[src/rtl/alu_pkg.sv]
// Shared types for the multi-cycle ALU: opcode and FSM state encodings,
// and the bit positions of the {Z,C,N,V} flag register.
package alu_pkg;

    typedef enum logic [3:0] {
        OP_PASSA = 4'd0,
        OP_PASSB = 4'd1,
        OP_NOTA  = 4'd2,
        OP_NOTB  = 4'd3,
        OP_ADD   = 4'd4,
        OP_ADDC  = 4'd5,
        OP_SUB   = 4'd6,
        OP_AND   = 4'd7,
        OP_OR    = 4'd8,
        OP_XOR   = 4'd9,
        OP_NAND  = 4'd10,
        OP_LSL1  = 4'd11,
        OP_LSR1  = 4'd12,
        OP_ASR1  = 4'd13,
        OP_SHLN  = 4'd14,
        OP_MUL   = 4'd15
    } alu_op_e;

    localparam int FLAG_Z = 3;
    localparam int FLAG_C = 2;
    localparam int FLAG_N = 1;
    localparam int FLAG_V = 0;

    typedef enum logic [1:0] {
        ST_IDLE = 2'd0,
        ST_BUSY = 2'd1,
        ST_DONE = 2'd2
    } alu_state_e;

endpackage

[src/rtl/alu_iter_unit.sv]
// Iterative datapath for SHLN (one bit per step) and shift-add MUL (one
// multiplier bit per step). res_o/carry_o show the value after the current step.
module alu_iter_unit
    import alu_pkg::*;
#(
    parameter int WIDTH = 32,
    parameter int CW    = $clog2(WIDTH) + 1
) (
    input  logic             clk_i,
    input  logic             rst_i,
    input  logic             start_i,
    input  logic             step_i,
    input  logic             mul_i,
    input  logic             half_i,
    input  logic [WIDTH-1:0] a_i,
    input  logic [WIDTH-1:0] b_i,
    input  logic [CW-1:0]    n_i,
    output logic [WIDTH-1:0] res_o,
    output logic             carry_o,
    output logic             done_o
);

    localparam int HW = WIDTH / 2;

    logic [2*WIDTH-1:0] acc_q, acc_d;
    logic [2*WIDTH-1:0] mc_q, mc_d;
    logic [WIDTH-1:0]   mlt_q, mlt_d;
    logic [WIDTH-1:0]   mask;
    logic [CW-1:0]      cnt_q, cnt_d;
    logic               mul_q, half_q;

    assign mask = half_q ? WIDTH'({HW{1'b1}}) : {WIDTH{1'b1}};

    always_comb begin
        acc_d = (mul_q && mlt_q[0]) ? acc_q + mc_q : acc_q;
        mc_d  = mc_q << 1;
        mlt_d = mlt_q >> 1;
        cnt_d = cnt_q - CW'(1);
    end

    // cnt_q holds steps remaining minus one, so the terminal step is cnt_q == 0.
    assign done_o = step_i && (cnt_q == '0);
    assign res_o  = mul_q ? (acc_d[WIDTH-1:0] & mask) : (mc_d[WIDTH-1:0] & mask);

    always_comb begin
        if (mul_q) begin
            carry_o = half_q ? |acc_d[WIDTH-1:HW] : |acc_d[2*WIDTH-1:WIDTH];
        end else begin
            carry_o = half_q ? mc_q[HW-1] : mc_q[WIDTH-1];
        end
    end

    always_ff @(posedge clk_i) begin
        if (rst_i) begin
            acc_q  <= '0;
            mc_q   <= '0;
            mlt_q  <= '0;
            cnt_q  <= '0;
            mul_q  <= 1'b0;
            half_q <= 1'b0;
        end else if (start_i) begin
            acc_q  <= '0;
            mc_q   <= {{WIDTH{1'b0}}, a_i};
            mlt_q  <= b_i;
            cnt_q  <= n_i - CW'(1);
            mul_q  <= mul_i;
            half_q <= half_i;
        end else if (step_i) begin
            acc_q <= acc_d;
            mc_q  <= mc_d;
            mlt_q <= mlt_d;
            cnt_q <= cnt_d;
        end
    end

endmodule

[src/rtl/alu_mc.sv]
// Multi-cycle ALU: valid/ready accept, IDLE/BUSY/DONE sequencing, single-cycle
// datapath, flag generation and the registered result/flags.
module alu_mc
    import alu_pkg::*;
#(
    parameter int WIDTH = 32
) (
    input  logic             clock,
    input  logic             reset,
    input  logic             in_valid,
    output logic             in_ready,
    input  logic [WIDTH-1:0] input_a,
    input  logic [WIDTH-1:0] input_b,
    input  logic [4:0]       FunSel,
    output logic [WIDTH-1:0] ALUOut,
    output logic [3:0]       flags,
    output logic             out_valid,
    output logic [1:0]       dbg_state_o
);

    // Handshake: an op is taken on a rising edge where in_valid && in_ready;
    // in_ready is high only in IDLE outside reset, so a held request waits.
    localparam int HW    = WIDTH / 2;
    localparam int CW    = $clog2(WIDTH) + 1;
    localparam int AMT_H = $clog2(HW);
    localparam int AMT_F = $clog2(WIDTH);

    alu_state_e       state_q, state_d;
    logic [WIDTH-1:0] aluout_q, aluout_d;
    logic [3:0]       flags_q, flags_d;
    logic             half_q, half_d;

    logic             half, accept, is_iter, it_start, it_done, it_carry;
    alu_op_e          op;
    logic [WIDTH-1:0] mask, top_m, a_m, b_m, bx, sc_res, it_res;
    logic [WIDTH:0]   sum;
    logic [CW-1:0]    amt, iter_n;
    logic             cin_bit, add_c, add_v, sc_c, sc_v;

    function automatic logic msb_of(input logic [WIDTH-1:0] v, input logic h);
        return h ? v[HW-1] : v[WIDTH-1];
    endfunction

    function automatic logic [3:0] mk_flags(input logic [WIDTH-1:0] r, input logic c,
                                            input logic v, input logic h);
        logic [3:0] f;
        f         = '0;
        f[FLAG_Z] = (r == '0);
        f[FLAG_C] = c;
        f[FLAG_N] = msb_of(r, h);
        f[FLAG_V] = v;
        return f;
    endfunction

    assign half     = ~FunSel[4];
    assign op       = alu_op_e'(FunSel[3:0]);
    assign mask     = half ? WIDTH'({HW{1'b1}}) : {WIDTH{1'b1}};
    assign top_m    = mask ^ (mask >> 1);
    assign a_m      = input_a & mask;
    assign b_m      = input_b & mask;
    assign in_ready = (state_q == ST_IDLE) && !reset;
    assign accept   = in_valid && in_ready;

    assign amt     = half ? CW'(input_b[AMT_H-1:0]) : CW'(input_b[AMT_F-1:0]);
    assign is_iter = (op == OP_MUL) || ((op == OP_SHLN) && (amt != '0));
    assign iter_n  = (op == OP_MUL) ? (half ? CW'(HW) : CW'(WIDTH)) : amt;

    // SUB is A + ~B + 1 over the active width; the same adder serves ADD/ADDC.
    always_comb begin
        bx      = (op == OP_SUB) ? (~input_b & mask) : b_m;
        cin_bit = (op == OP_SUB) || ((op == OP_ADDC) && flags_q[FLAG_C]);
        sum     = {1'b0, a_m} + {1'b0, bx} + {{WIDTH{1'b0}}, cin_bit};
        add_c   = half ? sum[HW] : sum[WIDTH];
        add_v   = (msb_of(a_m, half) == msb_of(bx, half)) &&
                  (msb_of(sum[WIDTH-1:0], half) != msb_of(a_m, half));
    end

    always_comb begin
        sc_res = '0;
        sc_c   = 1'b0;
        sc_v   = 1'b0;
        case (op)
            OP_PASSA: sc_res = a_m;
            OP_PASSB: sc_res = b_m;
            OP_NOTA:  sc_res = ~input_a & mask;
            OP_NOTB:  sc_res = ~input_b & mask;
            OP_ADD, OP_ADDC, OP_SUB: begin
                sc_res = sum[WIDTH-1:0] & mask;
                sc_c   = add_c;
                sc_v   = add_v;
            end
            OP_AND:   sc_res = a_m & b_m;
            OP_OR:    sc_res = a_m | b_m;
            OP_XOR:   sc_res = a_m ^ b_m;
            OP_NAND:  sc_res = ~(a_m & b_m) & mask;
            OP_LSL1: begin
                sc_res = (a_m << 1) & mask;
                sc_c   = msb_of(a_m, half);
            end
            OP_LSR1: begin
                sc_res = a_m >> 1;
                sc_c   = a_m[0];
            end
            OP_ASR1: begin
                sc_res = (a_m >> 1) | (msb_of(a_m, half) ? top_m : '0);
                sc_c   = a_m[0];
            end
            // Only SHLN with a zero amount completes here: result is A, C=0.
            default:  sc_res = a_m;
        endcase
    end

    always_comb begin
        state_d  = state_q;
        aluout_d = aluout_q;
        flags_d  = flags_q;
        half_d   = half_q;
        it_start = 1'b0;
        case (state_q)
            ST_IDLE: begin
                if (accept) begin
                    half_d = half;
                    if (is_iter) begin
                        it_start = 1'b1;
                        state_d  = ST_BUSY;
                    end else begin
                        state_d  = ST_DONE;
                        aluout_d = sc_res;
                        flags_d  = mk_flags(sc_res, sc_c, sc_v, half);
                    end
                end
            end
            ST_BUSY: begin
                if (it_done) begin
                    state_d  = ST_DONE;
                    aluout_d = it_res;
                    flags_d  = mk_flags(it_res, it_carry, 1'b0, half_q);
                end
            end
            ST_DONE: state_d = ST_IDLE;
            default: state_d = ST_IDLE;
        endcase
    end

    always_ff @(posedge clock) begin
        if (reset) begin
            state_q  <= ST_IDLE;
            aluout_q <= '0;
            flags_q  <= '0;
            half_q   <= 1'b0;
        end else begin
            state_q  <= state_d;
            aluout_q <= aluout_d;
            flags_q  <= flags_d;
            half_q   <= half_d;
        end
    end

    alu_iter_unit #(
        .WIDTH(WIDTH),
        .CW   (CW)
    ) u_iter (
        .clk_i  (clock),
        .rst_i  (reset),
        .start_i(it_start),
        .step_i (state_q == ST_BUSY),
        .mul_i  (op == OP_MUL),
        .half_i (half),
        .a_i    (a_m),
        .b_i    (b_m),
        .n_i    (iter_n),
        .res_o  (it_res),
        .carry_o(it_carry),
        .done_o (it_done)
    );

    assign ALUOut      = aluout_q;
    assign flags       = flags_q;
    assign out_valid   = (state_q == ST_DONE);
    assign dbg_state_o = state_q;

endmodule

[config.mk]
export PLATFORM = ihp-sg13g2
export DESIGN_NAME = alu_mc
export DESIGN_NICKNAME = d
export VERILOG_FILES = /design/src/rtl/alu_pkg.sv /design/src/rtl/alu_iter_unit.sv /design/src/rtl/alu_mc.sv
export SDC_FILE = /design/constraint.sdc
export NUM_CORES = 1
export LEC_CHECK = 0
export BUFFER_PORTS_ARGS = -buffer_cell sg13g2_buf_2
export CAP_MARGIN = 30
export CORE_ASPECT_RATIO = 0.75
export CORE_MARGIN = 25
export CORE_UTILIZATION = 35
export CTS_CLUSTER_SIZE = 8
export DETAILED_ROUTE_END_ITERATION = 16
export PLACE_DENSITY = 0.57
export SKIP_LAST_GASP = 1
export SYNTH_ARGS = -nofsm -noshare
export SYNTH_HDL_FRONTEND = slang
export SYNTH_HIERARCHICAL = 1
export SYNTH_SLANG_ARGS = --single-unit
[constraint.sdc]
create_clock -name clock -period 5.75 [get_ports clock]
set_input_delay 0.8625 -clock clock [delete_from_list [all_inputs] [get_ports clock]]
set_output_delay 0.8625 -clock clock [all_outputs]
set_load 0.05 [all_outputs]
[ihp-sg13g2_excerpts/config.mk]
# Some lines of ihp-sg13g2/config.mk
# A value set with ?= is a default, which the design's own settings replace.
export DONT_USE_CELLS += \
sg13g2_lgcp_1 \
sg13g2_sighold \
sg13g2_slgcp_1 \
sg13g2_dfrbp_2
export CORE_MARGIN ?= 17.5
export PLACE_DENSITY ?= 0.65
export MIN_ROUTING_LAYER    ?= Metal2
export MAX_ROUTING_LAYER    ?= Metal5
[ihp-sg13g2_excerpts/tech.lef]
# Some lines of ihp-sg13g2/lef/sg13g2_tech.lef
LAYER Metal2
  TYPE ROUTING ;
  DIRECTION VERTICAL ;
  PITCH 0.48 ;
  WIDTH 0.20 ;
END Metal2
LAYER Metal3
  TYPE ROUTING ;
  DIRECTION HORIZONTAL ;
  PITCH 0.42 ;
  WIDTH 0.20 ;
END Metal3
LAYER Metal4
  TYPE ROUTING ;
  DIRECTION VERTICAL ;
  PITCH 0.48 ;
  WIDTH 0.20 ;
END Metal4
LAYER Metal5
  TYPE ROUTING ;
  DIRECTION HORIZONTAL ;
  PITCH 0.42 ;
  WIDTH 0.20 ;
END Metal5
# Some lines of ihp-sg13g2/lef/sg13g2_stdcell.lef
SITE CoreSite
  CLASS CORE ;
  SIZE 0.48 BY 3.78 ;
END CoreSite
[ihp-sg13g2_excerpts/setRC.tcl]
# Some lines of ihp-sg13g2/setRC.tcl
# Resistance in kohm and capacitance in pF, per um of wire. Final timing uses extracted values instead.
set_layer_rc -layer Metal2 -resistance 2.53519E-03 -capacitance 1.69121E-04
set_layer_rc -layer Metal3 -resistance 1.54329E-03 -capacitance 1.82832E-04
set_layer_rc -layer Metal4 -resistance 6.31424E-04 -capacitance 1.66454E-04
set_layer_rc -layer Metal5 -resistance 6.84051E-04 -capacitance 8.57431E-05
set_wire_rc -signal -resistance 2.07259E-03 -capacitance 1.73072E-04
set_wire_rc -clock -resistance 2.48603E-03 -capacitance 1.44812E-04
[ihp-sg13g2_excerpts/cells.lib]
/* An excerpt, not the whole library; the values are those that the flow read. It holds, for a
   selection of cell families, the type with the most total area after synthesis of the first run.
   Some cells of the worst setup path after layout of the first run are included. Delay tables are
   given for some arcs of that path, cut to the rows and columns near its slews and loads. Of an
   arc's conditions, only those that set its delay on the path are kept. Further tables are
   examples, with their first few index points only. Other cells, attributes and tables are omitted.
   */
/* ihp-sg13g2/lib/sg13g2_stdcell_typ_1p20V_25C.lib */
library (sg13g2_stdcell_typ_1p20V_25C) {
  delay_model : table_lookup;
  capacitive_load_unit (1,pf);
  leakage_power_unit : "1pW";
  time_unit : "1ns";
  voltage_unit : "1V";
  input_threshold_pct_fall : 50;
  input_threshold_pct_rise : 50;
  nom_temperature : 25;
  nom_voltage : 1.2;
  output_threshold_pct_fall : 50;
  output_threshold_pct_rise : 50;
  slew_lower_threshold_pct_fall : 20;
  slew_lower_threshold_pct_rise : 20;
  slew_upper_threshold_pct_fall : 80;
  slew_upper_threshold_pct_rise : 80;
  operating_conditions (sg13g2_stdcell_typ_1p20V_25C) {
    process : 1;
    temperature : 25;
    voltage : 1.2;
  }
  power_lut_template (POWER_7x7ds1) {
    variable_1 : input_transition_time;
    variable_2 : total_output_net_capacitance;
  }
  lu_table_template (TIMING_DELAY_7x7ds1) {
    variable_1 : input_net_transition;
    variable_2 : total_output_net_capacitance;
  }
  power_lut_template (passive_POWER_7x1ds1) {
    variable_1 : input_transition_time;
  }
  cell (sg13g2_a21oi_1) {
    area : 9.072;
    cell_leakage_power : 114.477;
    pin (Y) {
      direction : "output";
      function : "!((A1*A2)+B1)";
      max_capacitance : 0.3;
      timing () {
        related_pin : "A2";
        timing_sense : negative_unate;
        timing_type : combinational;
        cell_rise (TIMING_DELAY_7x7ds1) {
          index_1 ("0.174, 0.3294, 0.6408");
          index_2 ("0.001, 0.0234");
          values ( \
            "0.100136, 0.247476", \
            "0.12236, 0.296557", \
            "0.149599, 0.375366" \
          );
        }
      }
      internal_power () {
        related_pin : "B1";
        rise_power (POWER_7x7ds1) {
          index_1 ("0.0186, 0.0966, 0.174");
          index_2 ("0.001, 0.0234, 0.039");
          values ( \
            "0.00220478, 0.00264468, 0.0026041", \
            "0.00214634, 0.00240001, 0.00244723", \
            "0.00229774, 0.00232475, 0.00238325" \
          );
        }
      }
    }
    pin (A1) {
      direction : "input";
      capacitance : 0.00301392;
      rise_capacitance : 0.00298592;
      fall_capacitance : 0.00304192;
    }
    pin (A2) {
      direction : "input";
      capacitance : 0.00304949;
      rise_capacitance : 0.00309582;
      fall_capacitance : 0.00300316;
    }
    pin (B1) {
      direction : "input";
      capacitance : 0.00287829;
      rise_capacitance : 0.0029488;
      fall_capacitance : 0.00280779;
    }
  }
  cell (sg13g2_buf_2) {
    area : 9.072;
    pin (X) {
      direction : "output";
      function : "A";
      max_capacitance : 0.6;
      timing () {
        related_pin : "A";
        timing_sense : positive_unate;
        timing_type : combinational;
        cell_fall (TIMING_DELAY_7x7ds1) {
          index_1 ("0.0186, 0.0966");
          index_2 ("0.001, 0.0468");
          values ( \
            "0.0610477, 0.122568", \
            "0.0973287, 0.160149" \
          );
        }
      }
    }
    pin (A) {
      direction : "input";
      capacitance : 0.00261926;
      rise_capacitance : 0.002663;
      fall_capacitance : 0.00257552;
    }
  }
  cell (sg13g2_dfrbpq_1) {
    area : 48.9888;
    cell_leakage_power : 510.516;
    pin (Q) {
      direction : "output";
      function : "IQ";
      max_capacitance : 0.3;
    }
    pin (CLK) {
      direction : "input";
      capacitance : 0.00276968;
      rise_capacitance : 0.00296935;
      fall_capacitance : 0.00253673;
      internal_power () {
        rise_power (passive_POWER_7x1ds1) {
          index_1 ("0.0186, 0.0966, 0.174");
          values ( \
            "0.0110468, 0.0106605, 0.0106869" \
          );
        }
      }
    }
    pin (D) {
      direction : "input";
      capacitance : 0.00141962;
      rise_capacitance : 0.00140953;
      fall_capacitance : 0.00142972;
    }
    pin (RESET_B) {
      direction : "input";
      capacitance : 0.00508666;
      rise_capacitance : 0.00509659;
      fall_capacitance : 0.00507838;
    }
    ff (IQ,IQN) {
      clear : "RESET_B'";
      clocked_on : "CLK";
      next_state : "D";
    }
  }
  cell (sg13g2_nand2_1) {
    area : 7.2576;
    cell_leakage_power : 81.2456;
    pin (Y) {
      direction : "output";
      function : "!(A*B)";
      max_capacitance : 0.3;
    }
    pin (A) {
      direction : "input";
      capacitance : 0.00288593;
      rise_capacitance : 0.00292764;
      fall_capacitance : 0.00284422;
    }
    pin (B) {
      direction : "input";
      capacitance : 0.00297812;
      rise_capacitance : 0.00309603;
      fall_capacitance : 0.0028602;
    }
  }
  cell (sg13g2_nand2b_1) {
    area : 9.072;
    pin (Y) {
      direction : "output";
      function : "!(!A_N*B)";
      max_capacitance : 0.3;
      timing () {
        related_pin : "A_N";
        timing_sense : positive_unate;
        timing_type : combinational;
        cell_fall (TIMING_DELAY_7x7ds1) {
          index_1 ("0.0186, 0.0966, 0.174");
          index_2 ("0.0234, 0.039");
          values ( \
            "0.158686, 0.222765", \
            "0.191487, 0.25572", \
            "0.211766, 0.276001" \
          );
        }
      }
    }
    pin (A_N) {
      direction : "input";
      capacitance : 0.00224218;
      rise_capacitance : 0.0022721;
      fall_capacitance : 0.00221226;
    }
    pin (B) {
      direction : "input";
      capacitance : 0.00302537;
      rise_capacitance : 0.00314371;
      fall_capacitance : 0.00290704;
    }
  }
  cell (sg13g2_nor2_1) {
    area : 7.2576;
    cell_leakage_power : 82.9235;
    pin (Y) {
      direction : "output";
      function : "!(A+B)";
      max_capacitance : 0.3;
    }
    pin (A) {
      direction : "input";
      capacitance : 0.00304068;
      rise_capacitance : 0.00301218;
      fall_capacitance : 0.00306918;
    }
    pin (B) {
      direction : "input";
      capacitance : 0.00291906;
      rise_capacitance : 0.00299277;
      fall_capacitance : 0.00284534;
    }
  }
  cell (sg13g2_nor4_2) {
    area : 21.7728;
    pin (Y) {
      direction : "output";
      function : "!(A+B+C+D)";
      max_capacitance : 0.6;
      timing () {
        related_pin : "B";
        timing_sense : negative_unate;
        timing_type : combinational;
        cell_rise (TIMING_DELAY_7x7ds1) {
          index_1 ("0.0186, 0.0966");
          index_2 ("0.001, 0.0468");
          values ( \
            "0.106402, 0.381209", \
            "0.131772, 0.407908" \
          );
        }
      }
    }
    pin (A) {
      direction : "input";
      capacitance : 0.00575888;
      rise_capacitance : 0.00569235;
      fall_capacitance : 0.0058254;
    }
    pin (B) {
      direction : "input";
      capacitance : 0.00571716;
      rise_capacitance : 0.00569981;
      fall_capacitance : 0.0057345;
    }
    pin (C) {
      direction : "input";
      capacitance : 0.00567206;
      rise_capacitance : 0.00570015;
      fall_capacitance : 0.00564397;
    }
    pin (D) {
      direction : "input";
      capacitance : 0.00553397;
      rise_capacitance : 0.00571868;
      fall_capacitance : 0.00534926;
    }
  }
  cell (sg13g2_o21ai_1) {
    area : 9.072;
    cell_leakage_power : 126.64;
    pin (Y) {
      direction : "output";
      function : "!((A1+A2)*B1)";
      max_capacitance : 0.3;
      timing () {
        related_pin : "B1";
        timing_sense : negative_unate;
        timing_type : combinational;
        when : "(!A1 * A2)";
        cell_rise (TIMING_DELAY_7x7ds1) {
          index_1 ("0.0186, 0.0966, 0.174, 0.3294");
          index_2 ("0.001, 0.0234");
          values ( \
            "0.0262113, 0.103863", \
            "0.049992, 0.147256", \
            "0.0625123, 0.18345", \
            "0.0802571, 0.241576" \
          );
        }
      }
    }
    pin (A1) {
      direction : "input";
      capacitance : 0.00337155;
      rise_capacitance : 0.00346418;
      fall_capacitance : 0.00327892;
    }
    pin (A2) {
      direction : "input";
      capacitance : 0.0033406;
      rise_capacitance : 0.00352754;
      fall_capacitance : 0.00315366;
    }
    pin (B1) {
      direction : "input";
      capacitance : 0.00320963;
      rise_capacitance : 0.00329962;
      fall_capacitance : 0.00311964;
    }
  }
  cell (sg13g2_or4_1) {
    area : 14.5152;
    pin (X) {
      direction : "output";
      function : "(A+B+C+D)";
      max_capacitance : 0.3;
      timing () {
        related_pin : "C";
        timing_sense : positive_unate;
        timing_type : combinational;
        cell_fall (TIMING_DELAY_7x7ds1) {
          index_1 ("0.0186, 0.0966, 0.174, 0.3294");
          index_2 ("0.001, 0.0234");
          values ( \
            "0.166238, 0.252877", \
            "0.191865, 0.279143", \
            "0.213231, 0.301363", \
            "0.247228, 0.338341" \
          );
        }
      }
    }
    pin (A) {
      direction : "input";
      capacitance : 0.00258785;
      rise_capacitance : 0.00260102;
      fall_capacitance : 0.00257468;
    }
    pin (B) {
      direction : "input";
      capacitance : 0.00249715;
      rise_capacitance : 0.00253225;
      fall_capacitance : 0.00246206;
    }
    pin (C) {
      direction : "input";
      capacitance : 0.00246439;
      rise_capacitance : 0.00251537;
      fall_capacitance : 0.00241342;
    }
    pin (D) {
      direction : "input";
      capacitance : 0.00238229;
      rise_capacitance : 0.00248657;
      fall_capacitance : 0.00227801;
    }
  }
}
## Use of the excerpt's cells after synthesis of the first run

Instances and area:

| library cell | count | area (um^2) |
|---|---|---|
| dfrbpq_1 | 207 | 10,140.7 |
| a21oi_1 | 432 | 3,919.1 |
| nor2_1 | 508 | 3,686.9 |
| nand2_1 | 496 | 3,599.8 |
| o21ai_1 | 359 | 3,256.8 |
| buf_2 | 99 | 898.1 |
| nand2b_1 | 79 | 716.7 |
| or4_1 | 17 | 246.8 |
| nor4_2 | 9 | 196.0 |
| types not in the excerpt (32) | 1,933 | 20,516.6 |
| all cells | 4,139 | 47,177.3 |

## Worst setup path after layout of the first run, arc by arc

Loads are pin plus wire capacitance. Wire resistance can move a delay away from a plain table lookup.

- Path kind: input port to flip-flop
- Arrival at the input port: 0.8625 ns

Arcs:

| library cell | arc | edge in and out | input wire delay (ns) | input transition (ns) | output load (pF) | cell delay (ns) |
|---|---|---|---|---|---|---|
| buf_2 | A -> X | fall -> fall | 0.0002 | 0.0004 | 0.0257 | 0.0854 |
| buf_1 | A -> X | fall -> fall | 0.0003 | 0.0506 | 0.0392 | 0.1567 |
| nand2b_1 | A_N -> Y | fall -> fall | 0.0003 | 0.1262 | 0.0378 | 0.2580 |
| nor2_2 | A -> Y | fall -> rise | 0.0007 | 0.2234 | 0.0481 | 0.2511 |
| xnor2_1 | B -> Y | rise -> fall | 0.0009 | 0.2234 | 0.0094 | 0.1389 |
| a221oi_1 | A2 -> Y | fall -> rise | 0.0001 | 0.0854 | 0.0425 | 0.5134 |
| o21ai_1 | A1 -> Y | rise -> fall | 0.0004 | 0.5762 | 0.0227 | 0.3071 |
| a221oi_1 | B1 -> Y | fall -> rise | 0.0007 | 0.2266 | 0.0556 | 0.6535 |
| xnor2_1 | A -> Y | rise -> fall | 0.0026 | 0.7368 | 0.0229 | 0.3622 |
| a21oi_1 | A2 -> Y | fall -> rise | 0.0005 | 0.2460 | 0.0042 | 0.1329 |
| nand4_1 | A -> Y | rise -> fall | 0.0000 | 0.0836 | 0.0045 | 0.1078 |
| or4_1 | C -> X | fall -> fall | 0.0000 | 0.1219 | 0.0111 | 0.2382 |
| nor4_2 | B -> Y | fall -> rise | 0.0002 | 0.0705 | 0.0147 | 0.2059 |
| nand4_1 | C -> Y | rise -> fall | 0.0004 | 0.1978 | 0.0042 | 0.1547 |
| o21ai_1 | B1 -> Y | fall -> rise | 0.0000 | 0.1006 | 0.0023 | 0.0562 |

- Arrival time: 4.4917 ns
- Data required time: 5.8906 ns
- Setup slack: 1.3990 ns

==> results of run 1 <==
==> synth_stat cells, types with 6 or more instances <==
master / count
nand2b_1: 79
inv_1: 142
xnor2_1: 163
buf_1: 370
nor2b_1: 60
and3_1: 29
nand3b_1: 26
nor4_1: 56
and4_1: 14
and2_1: 119
a221oi_1: 100
nor2_1: 508
xor2_1: 68
buf_2: 99
or3_1: 23
a22oi_1: 114
a21o_1: 64
nor3_2: 7
a21oi_2: 11
nand2_2: 6
o21ai_1: 359
nor4_2: 9
nand3_1: 154
mux2_1: 38
nand2_1: 496
dfrbpq_1: 207
nand4_1: 56
or2_1: 65
a21oi_1: 432
buf_8: 33
buf_4: 45
nor3_1: 151
or4_1: 17
==> worst paths after layout <==
check / from / end / slack [ps] / cells past startpoint
setup / recovery: FunSel[0] / flags[3]$_SDFFE_PP0P_ / 1400 / 15
hold / removal: ALUOut[13]$_SDFFE_PP0P_ / ALUOut[13]$_SDFFE_PP0P_ / 300 / 2
setup reg to reg: u_iter/mc_q[9]$_SDFFE_PP0P_ / flags[3]$_SDFFE_PP0P_ / 1740 / 21
hold reg to reg: ALUOut[13]$_SDFFE_PP0P_ / ALUOut[13]$_SDFFE_PP0P_ / 300 / 2
==> per-layer routing <==
metal	track usage, %	up-vias
Metal5	0.0875	-
Metal4	0.272	45
Metal3	19.5	948
Metal2	18.6	13200
Metal1	-	14300
==> worst max-delay path, stage by stage <==
cell	delay (ps)
buf_2	90
buf_1	160
nand2b_1	260
nor2_2	250
xnor2_1	140
a221oi_1	510
o21ai_1	310
a221oi_1	650
xnor2_1	360
a21oi_1	130
nand4_1	110
or4_1	240
nor4_2	210
nand4_1	150
o21ai_1	60
==> cell families after synthesis <==
logic type / share of synthesized area [%]
AOI/OAI and AO/OA: 23.0
xor gates and xnor gates: 7.11
buffers and inverters: 12.7
DFF: 21.5
muxes: 1.50
other: 0.0308
and+or+nand+nor: 34.1
==> layout by cell type, fill, tap and decap left out, types with 26 or more instances in the layout <==
| cell | count |
|---|---|
| a221oi_1 | 100 |
| a21o_1 | 64 |
| nand4_1 | 56 |
| and3_1 | 29 |
| or2_1 | 65 |
| xnor2_1 | 163 |
| nor4_1 | 56 |
| nor3_1 | 151 |
| tiehi | 207 |
| nand2_1 | 496 |
| buf_2 | 111 |
| nor2b_1 | 60 |
| nand2b_1 | 79 |
| nand3b_1 | 26 |
| nor2_1 | 508 |
| inv_1 | 143 |
| buf_16 | 33 |
| a21oi_1 | 432 |
| a22oi_1 | 114 |
| xor2_1 | 68 |
| mux2_1 | 38 |
| o21ai_1 | 359 |
| dfrbpq_1 | 207 |
| nand3_1 | 154 |
| and2_1 | 119 |
| buf_1 | 380 |
==> stage by stage <==
step	instance area [um^2]	worst slack, ps	std cells	hold WS, ps	util (%)
after floorplan	48700	2640	4344	282	-
after global placement	47200	1340	4284	286	35.6
after detailed placement	47200	1190	4284	289	35.6
after CTS	48700	1510	4318	298	36.7
after global routing	48700	1170	4318	308	36.7
final	48700	1400	4318	296	36.7
==> state kept, by name (all words and copies together) (netlist names) <==
name	flops
u_iter/acc_q	64
flags	4
u_iter/mul_q	1
u_iter/cnt_q	6
u_iter/mlt_q	32
u_iter/half_q	1
ALUOut	32
dbg_state_o	2
half_q	1
u_iter/mc_q	64
==> power groups by stage <==
stage                     Clock (mW)  Combinational, mW  Sequential (mW)
after global routing            1.41              0.763             2.00
after floorplan                    0              0.480             2.03
final                           1.34              0.707             2.00
after detailed placement           0              0.683             2.01
after CTS                       1.35              0.686             1.99
after global placement             0              0.683             2.01
==> cell type report <==
cell class | count | area [um^2] | share of cell area (%)
clock buffer | 33 | 1500 | 3.07
clock inverter | 1 | 5.44 | 0.0112
inverter | 145 | 795 | 1.63
multi-input combinational | 3234 | 31000 | 63.7
sequential | 207 | 10100 | 20.8
tie | 207 | 1500 | 3.08
timing repair buffer | 491 | 3760 | 7.72
==> impl_metrics.tcl, run 1 <==
set metrics [dict create \
    grt_pass1_wl_mm 201 \
    die_w_um 474 \
    die_y_um 368 \
    end_kind "flip-flop" \
    fillCellCount 8955 \
    drv_fanout 0 \
    gp_congestion 0.551 \
    overflow 0 \
    worstSetupPathType "in2reg" \
    critPathRequiredTime_ps 5890 \
    vias 28500 \
    netlist_instances 4139 \
    synth_area_per_cell_um2 11.4 \
    cap_violations 0 \
    arrival_ps 4490 \
    antenna_left 0 \
    die-area_um2 174000 \
    h-tree-depth 2 \
    drt-metal2-wl_mm 55.7 \
    initial_core_util_pct 35.5 \
    core_area_um2 133000 \
    pwr-share-seq_pct 49.4 \
    clock-sinks 207 \
    clock.fmax_mhz 230 \
    synth_cell_type_count 41 \
    cts_buffer_depth 3 \
    status "complete, no violations" \
    synth.area.top_cells "dfrbpq_1 (21%), a21oi_1 (8.3%), nor2_1 (7.8%)" \
    antenna_found_initial 0 \
    cts_hold_buf 0 \
    drt_wl_total_mm 135 \
    ys_warn_count 4 \
    top_layer_used "Metal5" \
    drt_first_pass_iters 5 \
    rsz0062_at_grt "no" \
    combPwrFrac_pct 17.5 \
    layout.nets 4389 \
    finalHoldViolations 0 \
    ys_seq_area_share_pct 21.5 \
    cellPowerDensity_nw_per_um2 82.9 \
    synth_ff_type "dfrbpq_1" \
    first_iter_violations 1907 \
    period_minus_slack_ps 4350 \
    numCtsBuffers 31 \
    fin_setup_tns_ps 0 \
    rows 83 \
    switching_share_pct 24.8 \
    maxSlewViolCount 0 \
    ys_ff_latch 207 \
    insertedDiodeCount 0 \
    finClkSkew_ps 13.9 \
    irDropWorstVdd_uv 3820 \
    grt_start_max_net_pins 9 \
    ios 112 \
    synth_area_leader_cell "dfrbpq_1" \
    critPathLaunchType "input port" \
    synth_area_um2 47200 \
    p_total_mw 4.04 \
    p_leak_nw 5370 \
    yosysTopAreaCellShare_pct 21.5 \
    fin_crit_sh_pct 75.7 \
    tightest_slew_ps 737 \
    area_growth_pct 3.30 \
    cts_setup_buffers 0 \
    hpwl_mm 110 \
    taps 0 \
    via_per_inst 6.59 \
    p_int_mw 3.03 \
    drc 0 \
    cts_resized 0 \
    dr_wl_metal4_mm 5.68 \
    slew_headroom_pct 70.6 \
    crit_path_max_fanout 8 \
    min_path_type "reg2reg" \
    insertion_delay_ps 280 \
    p_switching_mw 1.00 \
    wl_per_cell_um 31.3 \
    grt_use_total_pct 9.67 \
    grt_pass1_vias 28700 \
    layout-drive-gt1-share_pct 4.40 \
    p_clk_share_pct 33.2 \
    cts_root_buf "buf_16" \
    dr_wl_metal3_mm 73.2 \
    setup_viol_count_final 0 \
    port_buffers 111 \
    clkSlewWorstSetupHoldPaths_ps 30 \
    cts_tree "done" \
]
Power figures use the tool's default switching activity.
==> run 2, diff against run 1 <==
- PLACE_DENSITY: 0.57 -> 0.58
- clock period: 5.75 -> 3.6 ns (I/O delays scaled with it)
==> impl_metrics.tcl, run 2 (synthesized netlist as in run 1, its figures left out) <==
set metrics [dict create \
    die_w_um 474 \
    slowest_stage "dfrbpq_1" \
    maxSlewViolCount 0 \
    min_path_cells 2 \
    insertedDiodeCount 0 \
    drt_first_pass_iters 5 \
    design_area_um2 50000 \
    overflow 0 \
    grt_start_max_net_pins 9 \
    irDropWorstVdd_uv 17400 \
    hpwl_mm 115 \
    cts_hold_buf 0 \
    via_per_inst 6.55 \
    rows 83 \
    status "complete, no violations" \
    insertion_delay_ps 280 \
    period_minus_slack_ps 3460 \
    p_leak_nw 5290 \
    register_area_um2 10100 \
    path_cells "xor2_1 -> nand4_1 -> buf_1 -> nor3_1 -> a221oi_1 -> buf_2 -> nor2_2 -> nor4_2 -> nor4_2 -> buf_4 -> a22oi_1 -> buf_1 -> nand3_1 -> nand3_1 -> nor3_2 -> xnor2_1 -> nand3_1 -> nor4_1 -> and4_1 -> nor3_1 -> nor2b_1 -> nor3_1 -> o21ai_1 -> o21ai_1" \
    first_iter_violations 1842 \
    clock-sinks 207 \
    die_y_um 368 \
    fillCellCount 8978 \
    h-tree-depth 2 \
    gp_congestion 0.572 \
    drc 0 \
    critPathBufInv 4 \
    crit_path_max_fanout 8 \
    worstReg2RegStart "u_iter/acc_q[20]$_SDFFE_PP0P_" \
    layout.nets 4523 \
    r2r_slack_ps 140 \
    taps 0 \
    port_buffers 111 \
    slew_headroom_pct 79.5 \
    critPathRequiredTime_ps 3750 \
    area_growth_pct 5.92 \
    cts_root_buf "buf_16" \
    clock.fmax_mhz 289 \
    cp.depth 24 \
    critPathMaxStageDelay_ps 280 \
    grt_use_total_pct 9.96 \
    multiInputGateArea_um2 31100 \
    layout-drive-gt1-share_pct 5.82 \
    tightest_slew_ps 514 \
    reg2reg_depth 24 \
    final_common_cell "nor2_1" \
    finalHoldViolations 0 \
    critPathLaunchType "flip-flop" \
    min_path_type "reg2reg" \
    layout_common_cells "nor2_1 (508), nand2_1 (496), buf_1 (456)" \
    cts_buffer_depth 3 \
    cellPowerDensity_nw_per_um2 130 \
    fin_crit_sh_pct 96.1 \
    p_total_mw 6.50 \
    grt_pass1_wl_mm 206 \
    end_kind "flip-flop" \
    cts_tree "done" \
    initial_core_util_pct 35.5 \
    reg_top3 "u_iter/acc_q: 64 flops, u_iter/mc_q: 64 flops" \
    vias 29200 \
    numCtsBuffers 31 \
    cap_violations 0 \
    arrival_ps 3610 \
    antenna_found_initial 0 \
    drv_fanout 0 \
    finClkSkew_ps 16.8 \
    wl_per_cell_um 31.3 \
    r2r-end "flags[2]$_SDFFE_PP0P_" \
    setup_viol_count_final 0 \
    drt_wl_total_mm 139 \
    die-area_um2 174000 \
    hold-path-endpoint "ALUOut[27]$_SDFFE_PP0P_" \
    clkSlewWorstSetupHoldPaths_ps 30 \
    cpLargestDelayFamily "simple AND/OR/NAND/NOR gates" \
    grt_pass1_vias 29300 \
    dpl_cell_area_um2 48200 \
    core_area_um2 133000 \
    ios 112 \
    min-delay-start "ALUOut[27]$_SDFFE_PP0P_" \
    worstSetupPathType "reg2reg" \
    antenna_left 0 \
]
run 2: cell count changes in the layout (fill, tap and decap cells not counted), moves of 4 or more:
| cell | before | now |
|---|---|---|
| nor3_1 | 151 | 147 |
| buf_4 | 0 | 11 |
| buf_1 | 380 | 456 |
| buf_2 | 111 | 156 |
| nor3_2 | 7 | 11 |
run 2: per-layer routing:
metal | vias up | track usage [%] | wire length (um)
Metal5 | - | 0.418 | 1950
Metal3 | 978 | 20.2 | 75900
Metal1 | 14600 | - | -
Metal2 | 13500 | 18.8 | 56100
Metal4 | 86 | 0.116 | 5430
run 2: layout make-up:
| class | count | share of cell area [%] |
|---|---|---|
| flip-flops and latches | 207 | 20.3 |
| repair buffers | 625 | 9.87 |
| inverters | 145 | 1.59 |
| clock buffers | 33 | 3.00 |
| tie cells | 207 | 3.01 |
| clock inverters | 1 | 0.0109 |
| multi-input cells | 3234 | 62.2 |
run 2: report_power, final:
part	switching [mW]	internal [mW]
Sequential	0.0208	3.16
Combinational	0.798	0.375
Clock	0.806	1.34
run 2: worst max-delay path by stage:
stage / startpoint / end / slack [ps]
4_1_cts: u_iter/acc_q[28]$_SDFFE_PP0P_ / flags[2]$_SDFFE_PP0P_ / 80
2_1_floorplan: dbg_state_o[0]$_SDFFE_PP0P_ / flags[3]$_SDFFE_PP0P_ / 610
5_1_grt: u_iter/mc_q[30]$_SDFFE_PP0P_ / flags[2]$_SDFFE_PP0P_ / -20
3_3_place_gp: FunSel[0] / flags[3]$_SDFFE_PP0P_ / 100
6_report: u_iter/acc_q[20]$_SDFFE_PP0P_ / flags[2]$_SDFFE_PP0P_ / 140
3_5_place_dp: u_iter/acc_q[28]$_SDFFE_PP0P_ / flags[2]$_SDFFE_PP0P_ / 110
run 2: stage by stage:
stage | hold WS (ps) | std cells | setup slack [ps] | utilization (%) | TNS (ps)
6_report | 298 | 4452 | 139 | 37.6 | 0
5_1_grt | 318 | 4452 | -17.7 | 37.6 | -17.7
4_1_cts | 299 | 4432 | 82.2 | 37.4 | 0
3_5_place_dp | 292 | 4398 | 108 | 36.3 | 0
3_3_place_gp | 285 | 4398 | 100 | 36.3 | 0
2_1_floorplan | 282 | 4344 | 609 | - | 0
run 2: repair_timing:
item | in CTS | in global routing
setup buffers | 0 | 20
endpoints found under the hold margin | 0 | 0
gates resized for setup | 0 | 14
endpoints found under the setup margin | 0 | 2
run 2: tightest hold or removal path: stages (launching register included):
cell	delay (ps)
dfrbpq_1	180
nand2_1	40
a21oi_1	50
